## src/rtl/mod241_chunk_if.sv

```systemverilog
// mod241_chunk_if: chunk-in / residue-out handshake bundle; out_zero exists only with MOD241_ZERO_FLAG_EN
interface mod241_chunk_if;
  logic       in_valid;
  logic       in_ready;
  logic [5:0] in_chunk;
  logic       in_last;
  logic       out_valid;
  logic       out_ready;
  logic [7:0] out_residue;
  logic       out_err;
`ifdef MOD241_ZERO_FLAG_EN
  logic       out_zero;
  modport master (output in_valid, in_chunk, in_last, out_ready,
                  input  in_ready, out_valid, out_residue, out_err, out_zero);
  modport slave  (input  in_valid, in_chunk, in_last, out_ready,
                  output in_ready, out_valid, out_residue, out_err, out_zero);
`else
  modport master (output in_valid, in_chunk, in_last, out_ready,
                  input  in_ready, out_valid, out_residue, out_err);
  modport slave  (input  in_valid, in_chunk, in_last, out_ready,
                  output in_ready, out_valid, out_residue, out_err);
`endif
endinterface

```

## src/rtl/mod241_serial_reducer.sv

```systemverilog
// mod241_serial_reducer: Horner reduction of an MSB-first 6-bit chunk stream modulo 241.
// Optional MOD241_ZERO_FLAG_EN adds a registered residue==0 flag (out_zero).
module mod241_serial_reducer #(
  parameter int NUM_CHUNKS = 84
) (
  input  logic          clk,
  input  logic          rst,
  mod241_chunk_if.slave bus
);
  typedef enum logic [1:0] {IDLE, ACCUM, DONE} state_e;
  state_e      state_q, state_d;
  logic [7:0]  acc_q, acc_d;
  logic [9:0]  cnt_q, cnt_d;
  logic        err_q, err_d;
  logic [13:0] wide;
  logic [10:0] fold1;
  logic [8:0]  fold2;
  logic [7:0]  acc_red;
  logic [9:0]  cnt_inc;
  logic        accept, full;
`ifdef MOD241_ZERO_FLAG_EN
  logic        zero_q, zero_d;
`endif
  // 256 == 15 (mod 241): two folds bring 15423 down below 2*241, then one conditional subtract
  assign wide    = {acc_q, 6'b0} + 14'(bus.in_chunk);
  assign fold1   = 11'(wide[13:8]) * 11'd15 + 11'(wide[7:0]);
  assign fold2   = 9'(fold1[10:8]) * 9'd15 + 9'(fold1[7:0]);
  assign acc_red = fold2 >= 9'd241 ? 8'(fold2 - 9'd241) : fold2[7:0];
  assign cnt_inc = cnt_q + 10'd1;
  assign full    = cnt_inc == 10'(NUM_CHUNKS);
  assign accept  = bus.in_valid & bus.in_ready;
  always_comb begin
    state_d = state_q;
    acc_d   = acc_q;
    cnt_d   = cnt_q;
    err_d   = err_q;
`ifdef MOD241_ZERO_FLAG_EN
    zero_d  = zero_q;
`endif
    if (state_q == DONE) begin
      if (bus.out_ready) begin
        state_d = IDLE;
        acc_d   = '0;
        cnt_d   = '0;
        err_d   = 1'b0;
`ifdef MOD241_ZERO_FLAG_EN
        zero_d  = 1'b0;
`endif
      end
    end else if (accept) begin
      acc_d   = acc_red;
      cnt_d   = cnt_inc;
      err_d   = bus.in_last ^ full;
      state_d = (bus.in_last | full) ? DONE : ACCUM;
`ifdef MOD241_ZERO_FLAG_EN
      zero_d  = (bus.in_last | full) & (acc_red == 8'd0);
`endif
    end
  end
  always_ff @(posedge clk or posedge rst) begin
    if (rst) begin
      state_q <= IDLE;
      acc_q   <= '0;
      cnt_q   <= '0;
      err_q   <= 1'b0;
`ifdef MOD241_ZERO_FLAG_EN
      zero_q  <= 1'b0;
`endif
    end else begin
      state_q <= state_d;
      acc_q   <= acc_d;
      cnt_q   <= cnt_d;
      err_q   <= err_d;
`ifdef MOD241_ZERO_FLAG_EN
      zero_q  <= zero_d;
`endif
    end
  end
  assign bus.in_ready    = state_q != DONE;
  assign bus.out_valid   = state_q == DONE;
  assign bus.out_residue = acc_q;
  assign bus.out_err     = err_q;
`ifdef MOD241_ZERO_FLAG_EN
  assign bus.out_zero    = zero_q;
`endif
endmodule

```

## src/flat_wrapper.sv

```systemverilog
// flat-port wrapper written by rule: the top's interface ports become plain ports
module mod241_serial_reducer_flat 
#(
  parameter int NUM_CHUNKS = 84
)
  (clk, rst, bus_in_valid, bus_in_chunk, bus_in_last, bus_out_ready, bus_in_ready, bus_out_valid, bus_out_residue, bus_out_err);
  mod241_chunk_if bus_i ();
  input  logic clk;
  input  logic rst;
  input wire logic [$bits(bus_i.in_valid)-1:0] bus_in_valid;
  input wire logic [$bits(bus_i.in_chunk)-1:0] bus_in_chunk;
  input wire logic [$bits(bus_i.in_last)-1:0] bus_in_last;
  input wire logic [$bits(bus_i.out_ready)-1:0] bus_out_ready;
  output wire logic [$bits(bus_i.in_ready)-1:0] bus_in_ready;
  output wire logic [$bits(bus_i.out_valid)-1:0] bus_out_valid;
  output wire logic [$bits(bus_i.out_residue)-1:0] bus_out_residue;
  output wire logic [$bits(bus_i.out_err)-1:0] bus_out_err;
  assign bus_i.in_valid = bus_in_valid;
  assign bus_i.in_chunk = bus_in_chunk;
  assign bus_i.in_last = bus_in_last;
  assign bus_i.out_ready = bus_out_ready;
  assign bus_in_ready = bus_i.in_ready;
  assign bus_out_valid = bus_i.out_valid;
  assign bus_out_residue = bus_i.out_residue;
  assign bus_out_err = bus_i.out_err;
  mod241_serial_reducer #(.NUM_CHUNKS(NUM_CHUNKS)) u_core (.clk(clk), .rst(rst), .bus(bus_i));
endmodule
```

## config.mk

```make
export PLATFORM = asap7
export DESIGN_NAME = mod241_serial_reducer_flat
export DESIGN_NICKNAME = d
export VERILOG_FILES = /design/src/rtl/mod241_chunk_if.sv /design/src/rtl/mod241_serial_reducer.sv /design/src/flat_wrapper.sv
export SDC_FILE = /design/constraint.sdc
export NUM_CORES = 1
export LEC_CHECK = 0
export BUFFER_PORTS_ARGS = -buffer_cell BUFx4_ASAP7_75t_R
export CORE_ASPECT_RATIO = 0.7
export CORE_UTILIZATION = 56
export CORNER = WC
export DETAILED_ROUTE_END_ITERATION = 8
export HOLD_SLACK_MARGIN = 3.0
export PLACE_DENSITY = 0.83
export SLEW_MARGIN = 20
export SYNTH_ARGS = -nofsm -noshare
export SYNTH_HDL_FRONTEND = slang
export SYNTH_SLANG_ARGS = --single-unit
```

## constraint.sdc

```tcl
# times in ps, capacitances in fF
create_clock -name clk -period 1350 [get_ports clk]
set_input_delay 135 -clock clk [delete_from_list [all_inputs] [get_ports clk]]
set_output_delay 135 -clock clk [all_outputs]
set_load 2 [all_outputs]
```

==> out/qor.csv, run 1 <==
metric,value,unit
number of synthesized register bits,21,
YS warnings,1,
CTS tree,done,
worst hold slack,87.8,ps
Synth area leader,DFFASRHQNx1,
final antenna-violating net count,0,
"count leader, synth",INVx1,
clock root buffer,BUFx4,
htree depth,1,
Hold Path Class,reg -> reg,
Die Width,12.7,µm
RSZ-0062 raised after global routing,yes,
Reg-to-Reg End,u_core.bus.out_residue[5]$_DFFE_PP0P_,
Std-Cell Rows,27,
synth top area cells,"DFFASRHQNx1 (18%), XNOR2x2 (7.5%), FAx1 (5.5%)",
vias in the first global route,3140,
reg2reg setup slack,2,ps
FF+latch area,7.96,µm²
M4 WL,137,µm
M3 routed WL,428,µm
Multi-input gate area,33.5,µm²
Clock Sinks,21,
crit share post-route,99.8,%
# port buffers,21,
Die Y-Extent,9.49,µm
Syn Inst Count,358,
Synth-to-Final Area Change,13.2,%
Via density,7.65,
ys flop type,DFFASRHQNx1,
CP Capture Type,flop,
crit path time final,1348,ps
first-pass GRT wire length,1.51,mm
asr flop ratio synth,100,%
Setup-failing EPs final,0,
Detailed Routing Iterations Pass 1,4,
Final nets,442,
clk slew on worst S/H paths,36,ps
diode count,0,
Initial Utilization,57.8,%
sequential element share of the synthesized area,17.8,%
"Hold-fix buffers, CTS",0,
number of remaining DRC errors,0,
Crit Path Max Fanout,5,
fin cells,472,
Commonest cells post-synth,"INVx1 (35), AND3x1 (27), AO21x1 (27)",
DRT iter0 DRCs,127,
Least-Margin Pin Slew,166,ps
Die ar.,120,µm²
reg2reg start,u_core.bus.out_residue[5]$_DFFE_PP0P_,
Synth top area share,17.8,%
Post-Place Cells,453,
"Clk Latency, worst-skew pair",76,ps
filler cell count,402,
layout cell share with drive strength beyond 1,41.4,%
M2 Wirelength,371,µm
CTS buffer count,3,
DR WL/cell,2.02,µm
Core Region,77.6,µm²
Total GRT Usage,9.47,%
Slew headroom,48.2,%
GPL Wtd Cong,0.609,
clock buffer depth,2,
R2R cell count,24,
hold path depth,1,
final wirelength,953,µm
# IOs,22,
total grt overflow,0,
kind of critical path,reg -> reg,
Worst EP required,1401,ps
Mapped Area,44.8,µm²
clk_skew,4.26,ps
Layout Utilization,65.5,%
Hold EP,u_core.state_q[0]$_DFFE_PP0P_,
maximum capacitance violations,0,
nature of the critical path startpoint,flop,
CP arrival,1399,ps
Fin. Hold Viols,0,
via count,3612,
largest net degree at the start of global routing,22,
Post-DP HPWL,756,µm
maximum clock frequency,742,MHz
Post-Syn Area per Cell,0.125,µm²
max-slew violations,0,
"Distinct cells, synth",43,
HP Start,u_core.state_q[0]$_DFFE_PP0P_,
status,"finished, final reports clean",
## sequential cells by signal, summed over array words and instances (netlist names)
name / flops
u_core.cnt_q: 10
u_core.bus.out_residue: 8
u_core.state_q: 2
u_core.bus.out_err: 1
## cell families (layout without fill, tap and decap cells)
family	count (synthesis)	in the layout	synth area share, %
AND/OR/NAND/NOR	120	120	25.0
XOR/XNOR	36	36	12.9
buffers and inverters	57	96	8.26
flip-flops	21	21	17.8
adder cells (fa/ha/maj)	18	19	7.22
AO/OA/AOI/OAI	105	105	28.8
other	1	21	0.0975
## stage by stage
step                setup slack (ps)  setup TNS, ps  cell area, µm²
global route                   -39.7           -232            50.8
floorplan                      -16.1          -16.1            45.9
detailed placement             -38.8           -218            49.1
global placement               -4.93          -18.3            49.1
finish                          2.07              0            50.8
CTS                             2.66              0            50.0
## routing by layer
| metal | up-vias | share of wire (%) | track usage (%) |
|---|---|---|---|
| M1 | 1345 | - | - |
| M2 | 1948 | 39 | 25.4 |
| M3 | 296 | 45 | 16.8 |
| M4 | 23 | 14 | 2.09 |
| M5 | 0 | 1.7 | 1.59 |
| M6 | 0 | 0 | 0 |
| M7 | - | 0 | 0 |
## critical path, stage by stage, from the launching register on
cell and delay, ps:
DFFASRHQNx1 121, FAx1 94, INVx1 32, FAx1 100, FAx1 113, OR2x2 51, MAJx2 47, AND3x4 44
AND2x4 32, AO31x2 36, OR4x1 74, AOI22x1 36, OA31x2 50, OAI22x1 22, AOI21x1 25, NOR2x1 22
OA22x2 41, OA21x2 36, AO21x1 41, FAx1 94, AOI21x1 28, OA211x2 48, MAJx2 50, AND4x1 49
AO221x1 32
## area by class of cell
class	count	area share [%]
multi-input cells	280	66.1
flip-flops and latches	21	15.7
repair buffers	54	9.02
inverters	38	3.56
well taps	54	3.10
tie cells	21	1.81
clock buffers	3	0.603
clock inverters	1	0.172
## how the worst max path moves through the flow
stage	start	end
finish	u_core.bus.out_residue[5]$_DFFE_PP0P_	u_core.bus.out_residue[5]$_DFFE_PP0P_
global route	u_core.bus.out_residue[5]$_DFFE_PP0P_	u_core.bus.out_residue[5]$_DFFE_PP0P_
CTS	u_core.bus.out_residue[6]$_DFFE_PP0P_	u_core.bus.out_residue[5]$_DFFE_PP0P_
detailed placement	u_core.bus.out_residue[6]$_DFFE_PP0P_	u_core.bus.out_residue[5]$_DFFE_PP0P_
global placement	u_core.bus.out_residue[5]$_DFFE_PP0P_	u_core.bus.out_residue[2]$_DFFE_PP0P_
floorplan	u_core.bus.out_residue[6]$_DFFE_PP0P_	u_core.bus.out_residue[0]$_DFFE_PP0P_
## cell usage in the layout, fill, tap and decap left out, drive strengths merged, types with 8 or more instances in the layout
| master | instances |
|---|---|
| BUF | 57 |
| INV | 39 |
| AND3 | 28 |
| AO21 | 27 |
| XNOR2 | 22 |
| DFFASRHQN | 21 |
| TIEHI | 21 |
| OR3 | 19 |
| OA21 | 18 |
| NAND2 | 17 |
| AND2 | 16 |
| XOR2 | 14 |
| FA | 12 |
| OAI21 | 11 |
| OR2 | 9 |
| OA211 | 9 |
| AND4 | 9 |
| OR4 | 8 |
| NOR2 | 8 |
## timing repair
action                     4_1_cts  5_1_grt
gates cloned                     1        0
setup buffers                    4        7
setup endpoints to repair        7        8
resized for setup                2        2
pin swaps                        8       13
Power of run 1 is left out: the tool's default activity adds up to more than one toggle a clock period on the data nets, which glitch-free logic cannot reach.
==> run 2, diff against run 1 <==
--- a/config.mk
+++ b/config.mk
@@ -5,11 +5,11 @@
 export SDC_FILE = /design/constraint.sdc
 export NUM_CORES = 1
 export LEC_CHECK = 0
-export BUFFER_PORTS_ARGS = -buffer_cell BUFx4_ASAP7_75t_R
 export CORE_ASPECT_RATIO = 0.7
-export CORE_UTILIZATION = 56
+export CORE_UTILIZATION = 58
 export CORNER = WC
 export DETAILED_ROUTE_END_ITERATION = 8
+export DONT_BUFFER_PORTS = 1
 export HOLD_SLACK_MARGIN = 3.0
 export PLACE_DENSITY = 0.83
 export SLEW_MARGIN = 20
==> run 2 against run 1 <==
Against the previous run: via count fell by 0.30%; sequential cell count did not move; first-iteration DRC count fell by 2.4%; fmax fell by 0.13%; highest routed layer unchanged; critical path depth rose by 1; die area fell by 2.8%; core utilization rose by 0.77 points; setup slack got worse by 1.7 ps; register-to-register slack got worse by 2 ps.
==> out/qor.csv, run 2 (same netlist as run 1, synthesis figures left out) <==
metric,value,unit,change
CTS tree,done,,
DRT iter0 DRCs,124,,-2.4%
Setup-failing EPs final,0,,unchanged
Clock Sinks,21,,unchanged
Final nets,423,,-4.3%
Total GRT Usage,10.0,%,+0.56 points
Die Width,12.5,µm,-1.5%
max-slew violations,0,,unchanged
CP max stage cell,DFFASRHQNx1,,
clk slew on worst S/H paths,59,ps,+23 ps
via count,3601,,-0.30%
Synth-to-Final Area Change,8.62,%,
highest-count cells in the layout ignoring fill and taps,"BUFx2 (35), INVx1 (33), AO21x1 (27)",,
# port buffers,0,,-100%
Die ar.,117,µm²,-2.8%
layout cell share with drive strength beyond 1,38.8,%,-2.5 points
Worst EP required,1397,ps,-5 ps
CP arrival,1396,ps,-3 ps
Via density,7.98,,+4.3%
hold path depth,1,,unchanged
GPL Wtd Cong,0.572,,-6.1%
R2R cell count,25,,+4.2%
Hold EP,u_core.bus.out_residue[0]$_DFFE_PP0P_,,
diode count,0,,unchanged
Most Frequent Cell on Critical Path,FAx1,,
Detailed Routing Iterations Pass 1,4,,unchanged
Crit Path Max Fanout,5,,unchanged
Placement Setup Slack,-53.0,ps,-14.2 ps
Least-Margin Pin Slew,241,ps,+74.9 ps
"most common cell after layout, fill and taps aside",BUFx2,,
Critical Path Max Stage Delay,124,ps,+3 ps
Reg-to-Reg End,u_core.bus.out_residue[3]$_DFFE_PP0P_,,
Hold Path Class,in -> reg,,
clk_skew,10.4,ps,+6.18 ps
kind of critical path,reg -> reg,,
Core Region,73.5,µm²,-5.2%
HP Start,bus_in_valid,,
final antenna-violating net count,0,,unchanged
vias in the first global route,3067,,-2.3%
reg2reg setup slack,0.3,ps,-2 ps
maximum capacitance violations,0,,unchanged
CP Capture Type,flop,,
Biggest register,u_core.cnt_q,,
status,"finished, final reports clean",,
clock buffer depth,2,,unchanged
nature of the critical path startpoint,flop,,
Die Y-Extent,9.36,µm,-1.4%
crit share post-route,100,%,+0.13 points
"Clk Latency, worst-skew pair",73,ps,-3 ps
Fin. Hold Viols,0,,unchanged
number of remaining DRC errors,0,,unchanged
maximum clock frequency,741,MHz,-0.13%
Slew headroom,24.8,%,-23 points
"Hold-fix buffers, CTS",0,,unchanged
Std-Cell Rows,26,,-3.7%
RSZ-0062 raised after global routing,yes,,
Initial Utilization,61.0,%,+3.2 points
largest net degree at the start of global routing,22,,unchanged
final wirelength,953,µm,unchanged
htree depth,1,,unchanged
max reg flops,10,,unchanged
# IOs,22,,unchanged
DR WL/cell,2.11,µm,+4.7%
Post-DP HPWL,771,µm,+1.9%
Final WS setup,0.348,ps,-1.73 ps
first-pass GRT wire length,1.50,mm,-0.20%
CTS buffer count,3,,unchanged
filler cell count,382,,-5.0%
clock root buffer,BUFx2,,
reg2reg start,u_core.bus.out_residue[4]$_DFFE_PP0P_,,
crit path time final,1350,ps,+1.73 ps
total grt overflow,0,,unchanged
run 2: cell types whose count changed in the layout (fill, tap and decap cells not counted), sizes merged:
cell	change
INV	-1
BUF	-18
run 2: worst max-delay path by stage:
stage	start	cells past startpoint	end	slack, ps
6_report	u_core.bus.out_residue[4]$_DFFE_PP0P_	25	u_core.bus.out_residue[3]$_DFFE_PP0P_	0.3
5_1_grt	u_core.bus.out_residue[5]$_DFFE_PP0P_	25	u_core.bus.out_residue[2]$_DFFE_PP0P_	-52
4_1_cts	u_core.bus.out_residue[4]$_DFFE_PP0P_	25	u_core.bus.out_residue[5]$_DFFE_PP0P_	4
3_5_place_dp	u_core.bus.out_residue[4]$_DFFE_PP0P_	24	u_core.bus.out_residue[5]$_DFFE_PP0P_	-53
2_1_floorplan	u_core.bus.out_residue[6]$_DFFE_PP0P_	25	u_core.bus.out_residue[0]$_DFFE_PP0P_	-16
3_3_place_gp	u_core.bus.out_residue[4]$_DFFE_PP0P_	24	u_core.bus.out_residue[0]$_DFFE_PP0P_	-26
run 2: stage by stage:
step | instance area (µm²) | setup TNS, ps | hold slack [ps] | utilization, % | instances
finish | 48.7 | 0 | 61.0 | 66.2 | 451
global route | 48.7 | -347 | 57.2 | 66.2 | 451
CTS | 48.2 | 0 | 63.0 | 65.5 | 444
detailed placement | 47.0 | -296 | 86.6 | 63.9 | 431
global placement | 47.0 | -132 | 85.7 | 63.9 | 431
floorplan | 45.9 | -16.1 | 81.9 | - | 378
run 2: per-layer routing:
| metal | routed length (µm) | share of wire, % | up-vias | global-route usage (%) |
|---|---|---|---|---|
| M7 | 0 | 0 | - | 0 |
| M6 | 0 | 0 | 0 | 0 |
| M5 | 16 | 1.7 | 0 | 1.43 |
| M4 | 161 | 17 | 20 | 3.22 |
| M3 | 419 | 44 | 331 | 17.5 |
| M2 | 356 | 37 | 1944 | 26.9 |
| M1 | - | - | 1306 | - |
run 2: cell type report:
type | instances | area, µm² | share of cell area [%]
multi-input cells | 280 | 33.5 | 68.9
clock buffers | 4 | 0.292 | 0.599
tie cells | 21 | 0.919 | 1.89
inverters | 38 | 1.81 | 3.71
flip-flops and latches | 21 | 7.96 | 16.3
repair buffers | 35 | 2.67 | 5.48
well taps | 52 | 1.52 | 3.11
run 2: what timing repair did:
item,CTS,global route
endpoints found under the hold margin,0,0
setup buffers,8,7
pin swaps,7,3
endpoints found under the setup margin,7,7
resized for setup,5,2
gates cloned,1,0
run 2: critical path: cells and delay by family, from the launching register on:
family                   cells  cell delay (ps)
AND/OR/NAND/NOR              7              306
buffers and inverters        2               73
AO/OA/AOI/OAI               10              347
adder cells (fa/ha/maj)      6              475
flip-flops                   1              124
Power of run 2 is left out for the same reason.
==> run 3, diff against run 2 <==
--- a/config.mk
+++ b/config.mk
@@ -6,12 +6,12 @@
 export NUM_CORES = 1
 export LEC_CHECK = 0
 export CORE_ASPECT_RATIO = 0.7
-export CORE_UTILIZATION = 58
+export CORE_UTILIZATION = 50
 export CORNER = WC
 export DETAILED_ROUTE_END_ITERATION = 8
 export DONT_BUFFER_PORTS = 1
 export HOLD_SLACK_MARGIN = 3.0
-export PLACE_DENSITY = 0.83
+export PLACE_DENSITY_LB_ADDON = 0.1
 export SLEW_MARGIN = 20
 export SYNTH_ARGS = -nofsm -noshare
 export SYNTH_HDL_FRONTEND = slang
==> run 3 against run 2 <==
Against the previous run: hold slack improved by 0.23 ps; core utilization fell by 11 points; via count decreased by 1.2%; fmax increased by 0.45%; non-clock buffer count shrank 7; sequential share of layout area up 0.098 points; critical path depth up 1; clock skew decreased by 5.1 ps; register-to-register slack better by 6 ps; clock-buffer cell count is 1 lower; die area up 13%; design area shrank 0.60%; critical path type unchanged; largest cell class unchanged; highest routed layer unchanged.
==> out/qor.csv, run 3 (same netlist as run 1, synthesis figures left out) <==
metric,value,unit,change
Reg-to-Reg End,u_core.bus.out_residue[3]$_DFFE_PP0P_,,
Core Region,88.4,µm²,+20%
vias in the first global route,3010,,-1.9%
Synth-to-Final Area Change,7.97,%,
Initial Utilization,50.8,%,-10 points
maximum clock frequency,744,MHz,+0.45%
clock buffer depth,2,,unchanged
grt M4 use,2.61,%,-0.60 points
Final nets,416,,-1.7%
via count,3556,,-1.2%
Post-Place Cells,438,,+1.6%
Biggest register,u_core.cnt_q,,
M3 Use GR,14.7,%,-2.8 points
Die Width,13.3,µm,+6.5%
# port buffers,0,,unchanged
CTS buffer count,3,,unchanged
crit path time final,1344,ps,-6.02 ps
Placement Setup Slack,-27.2,ps,+25.7 ps
Clock Sinks,21,,unchanged
status,"finished, final reports clean",,
"most common cell after layout, fill and taps aside",INVx1,,
kind of critical path,reg -> reg,,
layout cell share with drive strength beyond 1,37.2,%,-1.6 points
# IOs,22,,unchanged
DR WL/cell,2.17,µm,+2.9%
RSZ-0062 raised after global routing,yes,,
Critical path origin,u_core.bus.out_residue[5]$_DFFE_PP0P_,,
Die Y-Extent,9.92,µm,+6.0%
Detailed Routing Iterations Pass 1,4,,unchanged
nature of the critical path startpoint,flop,,
CP Capture Type,flop,,
Hold Path Class,in -> reg,,
Die ar.,132,µm²,+13%
maximum capacitance violations,0,,unchanged
Least-Margin Pin Slew,181,ps,-59.6 ps
GRT Max-Usage Layer,M2,,
htree depth,1,,unchanged
Multi-input gate area,33.5,µm²,about the same
worst hold slack,61.2,ps,+0.228 ps
final wirelength,978,µm,+2.6%
Via density,7.90,,-1.0%
worst setup path endpoint,u_core.bus.out_residue[3]$_DFFE_PP0P_,,
fin cells,450,,-0.22%
Worst EP required,1403,ps,+7 ps
CP arrival,1397,ps,about the same
clk_skew,5.32,ps,-5.13 ps
reg2reg setup slack,6,ps,+6 ps
largest net degree at the start of global routing,22,,unchanged
CTS tree,done,,
Critical Path Max Stage Delay,113,ps,-11 ps
FF+latch area,7.96,µm²,unchanged
"Clk Latency, worst-skew pair",77,ps,+5 ps
filler cell count,484,,+27%
max-slew violations,0,,unchanged
first-pass GRT wire length,1.56,mm,+3.5%
GR Layer Usage M2,26.2,%,-0.75 points
reg2reg start,u_core.bus.out_residue[5]$_DFFE_PP0P_,,
Setup-failing EPs final,0,,unchanged
DRT iter0 DRCs,81,,-35%
highest-count cells in the layout ignoring fill and taps,"INVx1 (33), AO21x1 (27), BUFx2 (26)",,
clk slew on worst S/H paths,39,ps,-19 ps
Fin. Hold Viols,0,,unchanged
Post-DP HPWL,780,µm,+1.2%
Final WS setup,6.37,ps,+6.02 ps
Total GRT Usage,9.07,%,-0.96 points
clock root buffer,BUFx4,,
CP max stage cell,DFFASRHQNx1,,
GPL Wtd Cong,0.597,,+4.3%
max reg flops,10,,unchanged
Slew headroom,43.5,%,+19 points
R2R cell count,26,,+4.0%
Std-Cell Rows,29,,+12%
Crit Path Max Fanout,9,,+4
Most Frequent Cell on Critical Path,FAx1,,
number of remaining DRC errors,0,,unchanged
diode count,0,,unchanged
crit share post-route,99.5,%,-0.45 points
Sum Neg Setup Slack,0,ps,unchanged
final antenna-violating net count,0,,unchanged
total grt overflow,0,,unchanged
## run 3: cell types whose count changed in the layout (fill, tap and decap cells not counted)
cell,delta
BUFx4,+3
AO22x1,+1
AND4x2,-1
BUFx3,-2
INVx4,+1
AND4x1,+1
AO22x2,-1
BUFx2,-9
## run 3: layout make-up
cell class                 count  area share (%)
clock inverter                 1           0.181
tap                           58            3.49
sequential                    21            16.4
multi-input combinational    280            69.2
inverter                      38            3.73
timing repair buffer          28            4.40
clock buffer                   3           0.632
tie                           21            1.90
## run 3: worst min-delay path by stage
| stage | startpoint | end | slack, ps | depth (start not counted) |
|---|---|---|---|---|
| 4_1_cts | bus_in_valid | u_core.bus.out_err$_DFFE_PP0P_ | 60 | 1 |
| 2_1_floorplan | u_core.state_q[0]$_DFFE_PP0P_ | u_core.state_q[0]$_DFFE_PP0P_ | 82 | 1 |
| 3_3_place_gp | u_core.state_q[0]$_DFFE_PP0P_ | u_core.state_q[0]$_DFFE_PP0P_ | 86 | 1 |
| 6_report | bus_in_valid | u_core.bus.out_err$_DFFE_PP0P_ | 61 | 1 |
| 3_5_place_dp | u_core.state_q[0]$_DFFE_PP0P_ | u_core.state_q[0]$_DFFE_PP0P_ | 88 | 1 |
| 5_1_grt | bus_in_valid | u_core.bus.out_err$_DFFE_PP0P_ | 58 | 1 |
## run 3: per-layer routing
metal  wire, µm  vias to the layer above
M7            0                        -
M6            0                        0
M5           11                        0
M4          112                       10
M3          407                      229
M2          447                     2026
M1            -                     1291
## run 3: repair_timing
item / 4_1_cts / 5_1_grt
pin swaps: 12 / 6
hold buffers: 0 / 0
resized for setup: 2 / 1
gates cloned: 1 / 0
endpoints found under the setup margin: 7 / 7
setup buffers: 6 / 1
## run 3: critical path: cells and delay by family, from the launching register on
family                     cells  cell delay (ps)
and+or+nand+nor                7              307
AOI/OAI and AO/OA             10              350
DFF                            1              113
adders and majority gates      6              443
buffers and inverters          3              101
## run 3: stage by stage
| stage | area, µm² | utilization, % |
|---|---|---|
| after global placement | 47.3 | 53.5 |
| after floorplan | 45.9 | - |
| after CTS | 48.3 | 54.6 |
| after detailed placement | 47.3 | 53.5 |
| final | 48.4 | 54.8 |
| after global routing | 48.4 | 54.8 |
Power of run 3 is left out for the same reason.
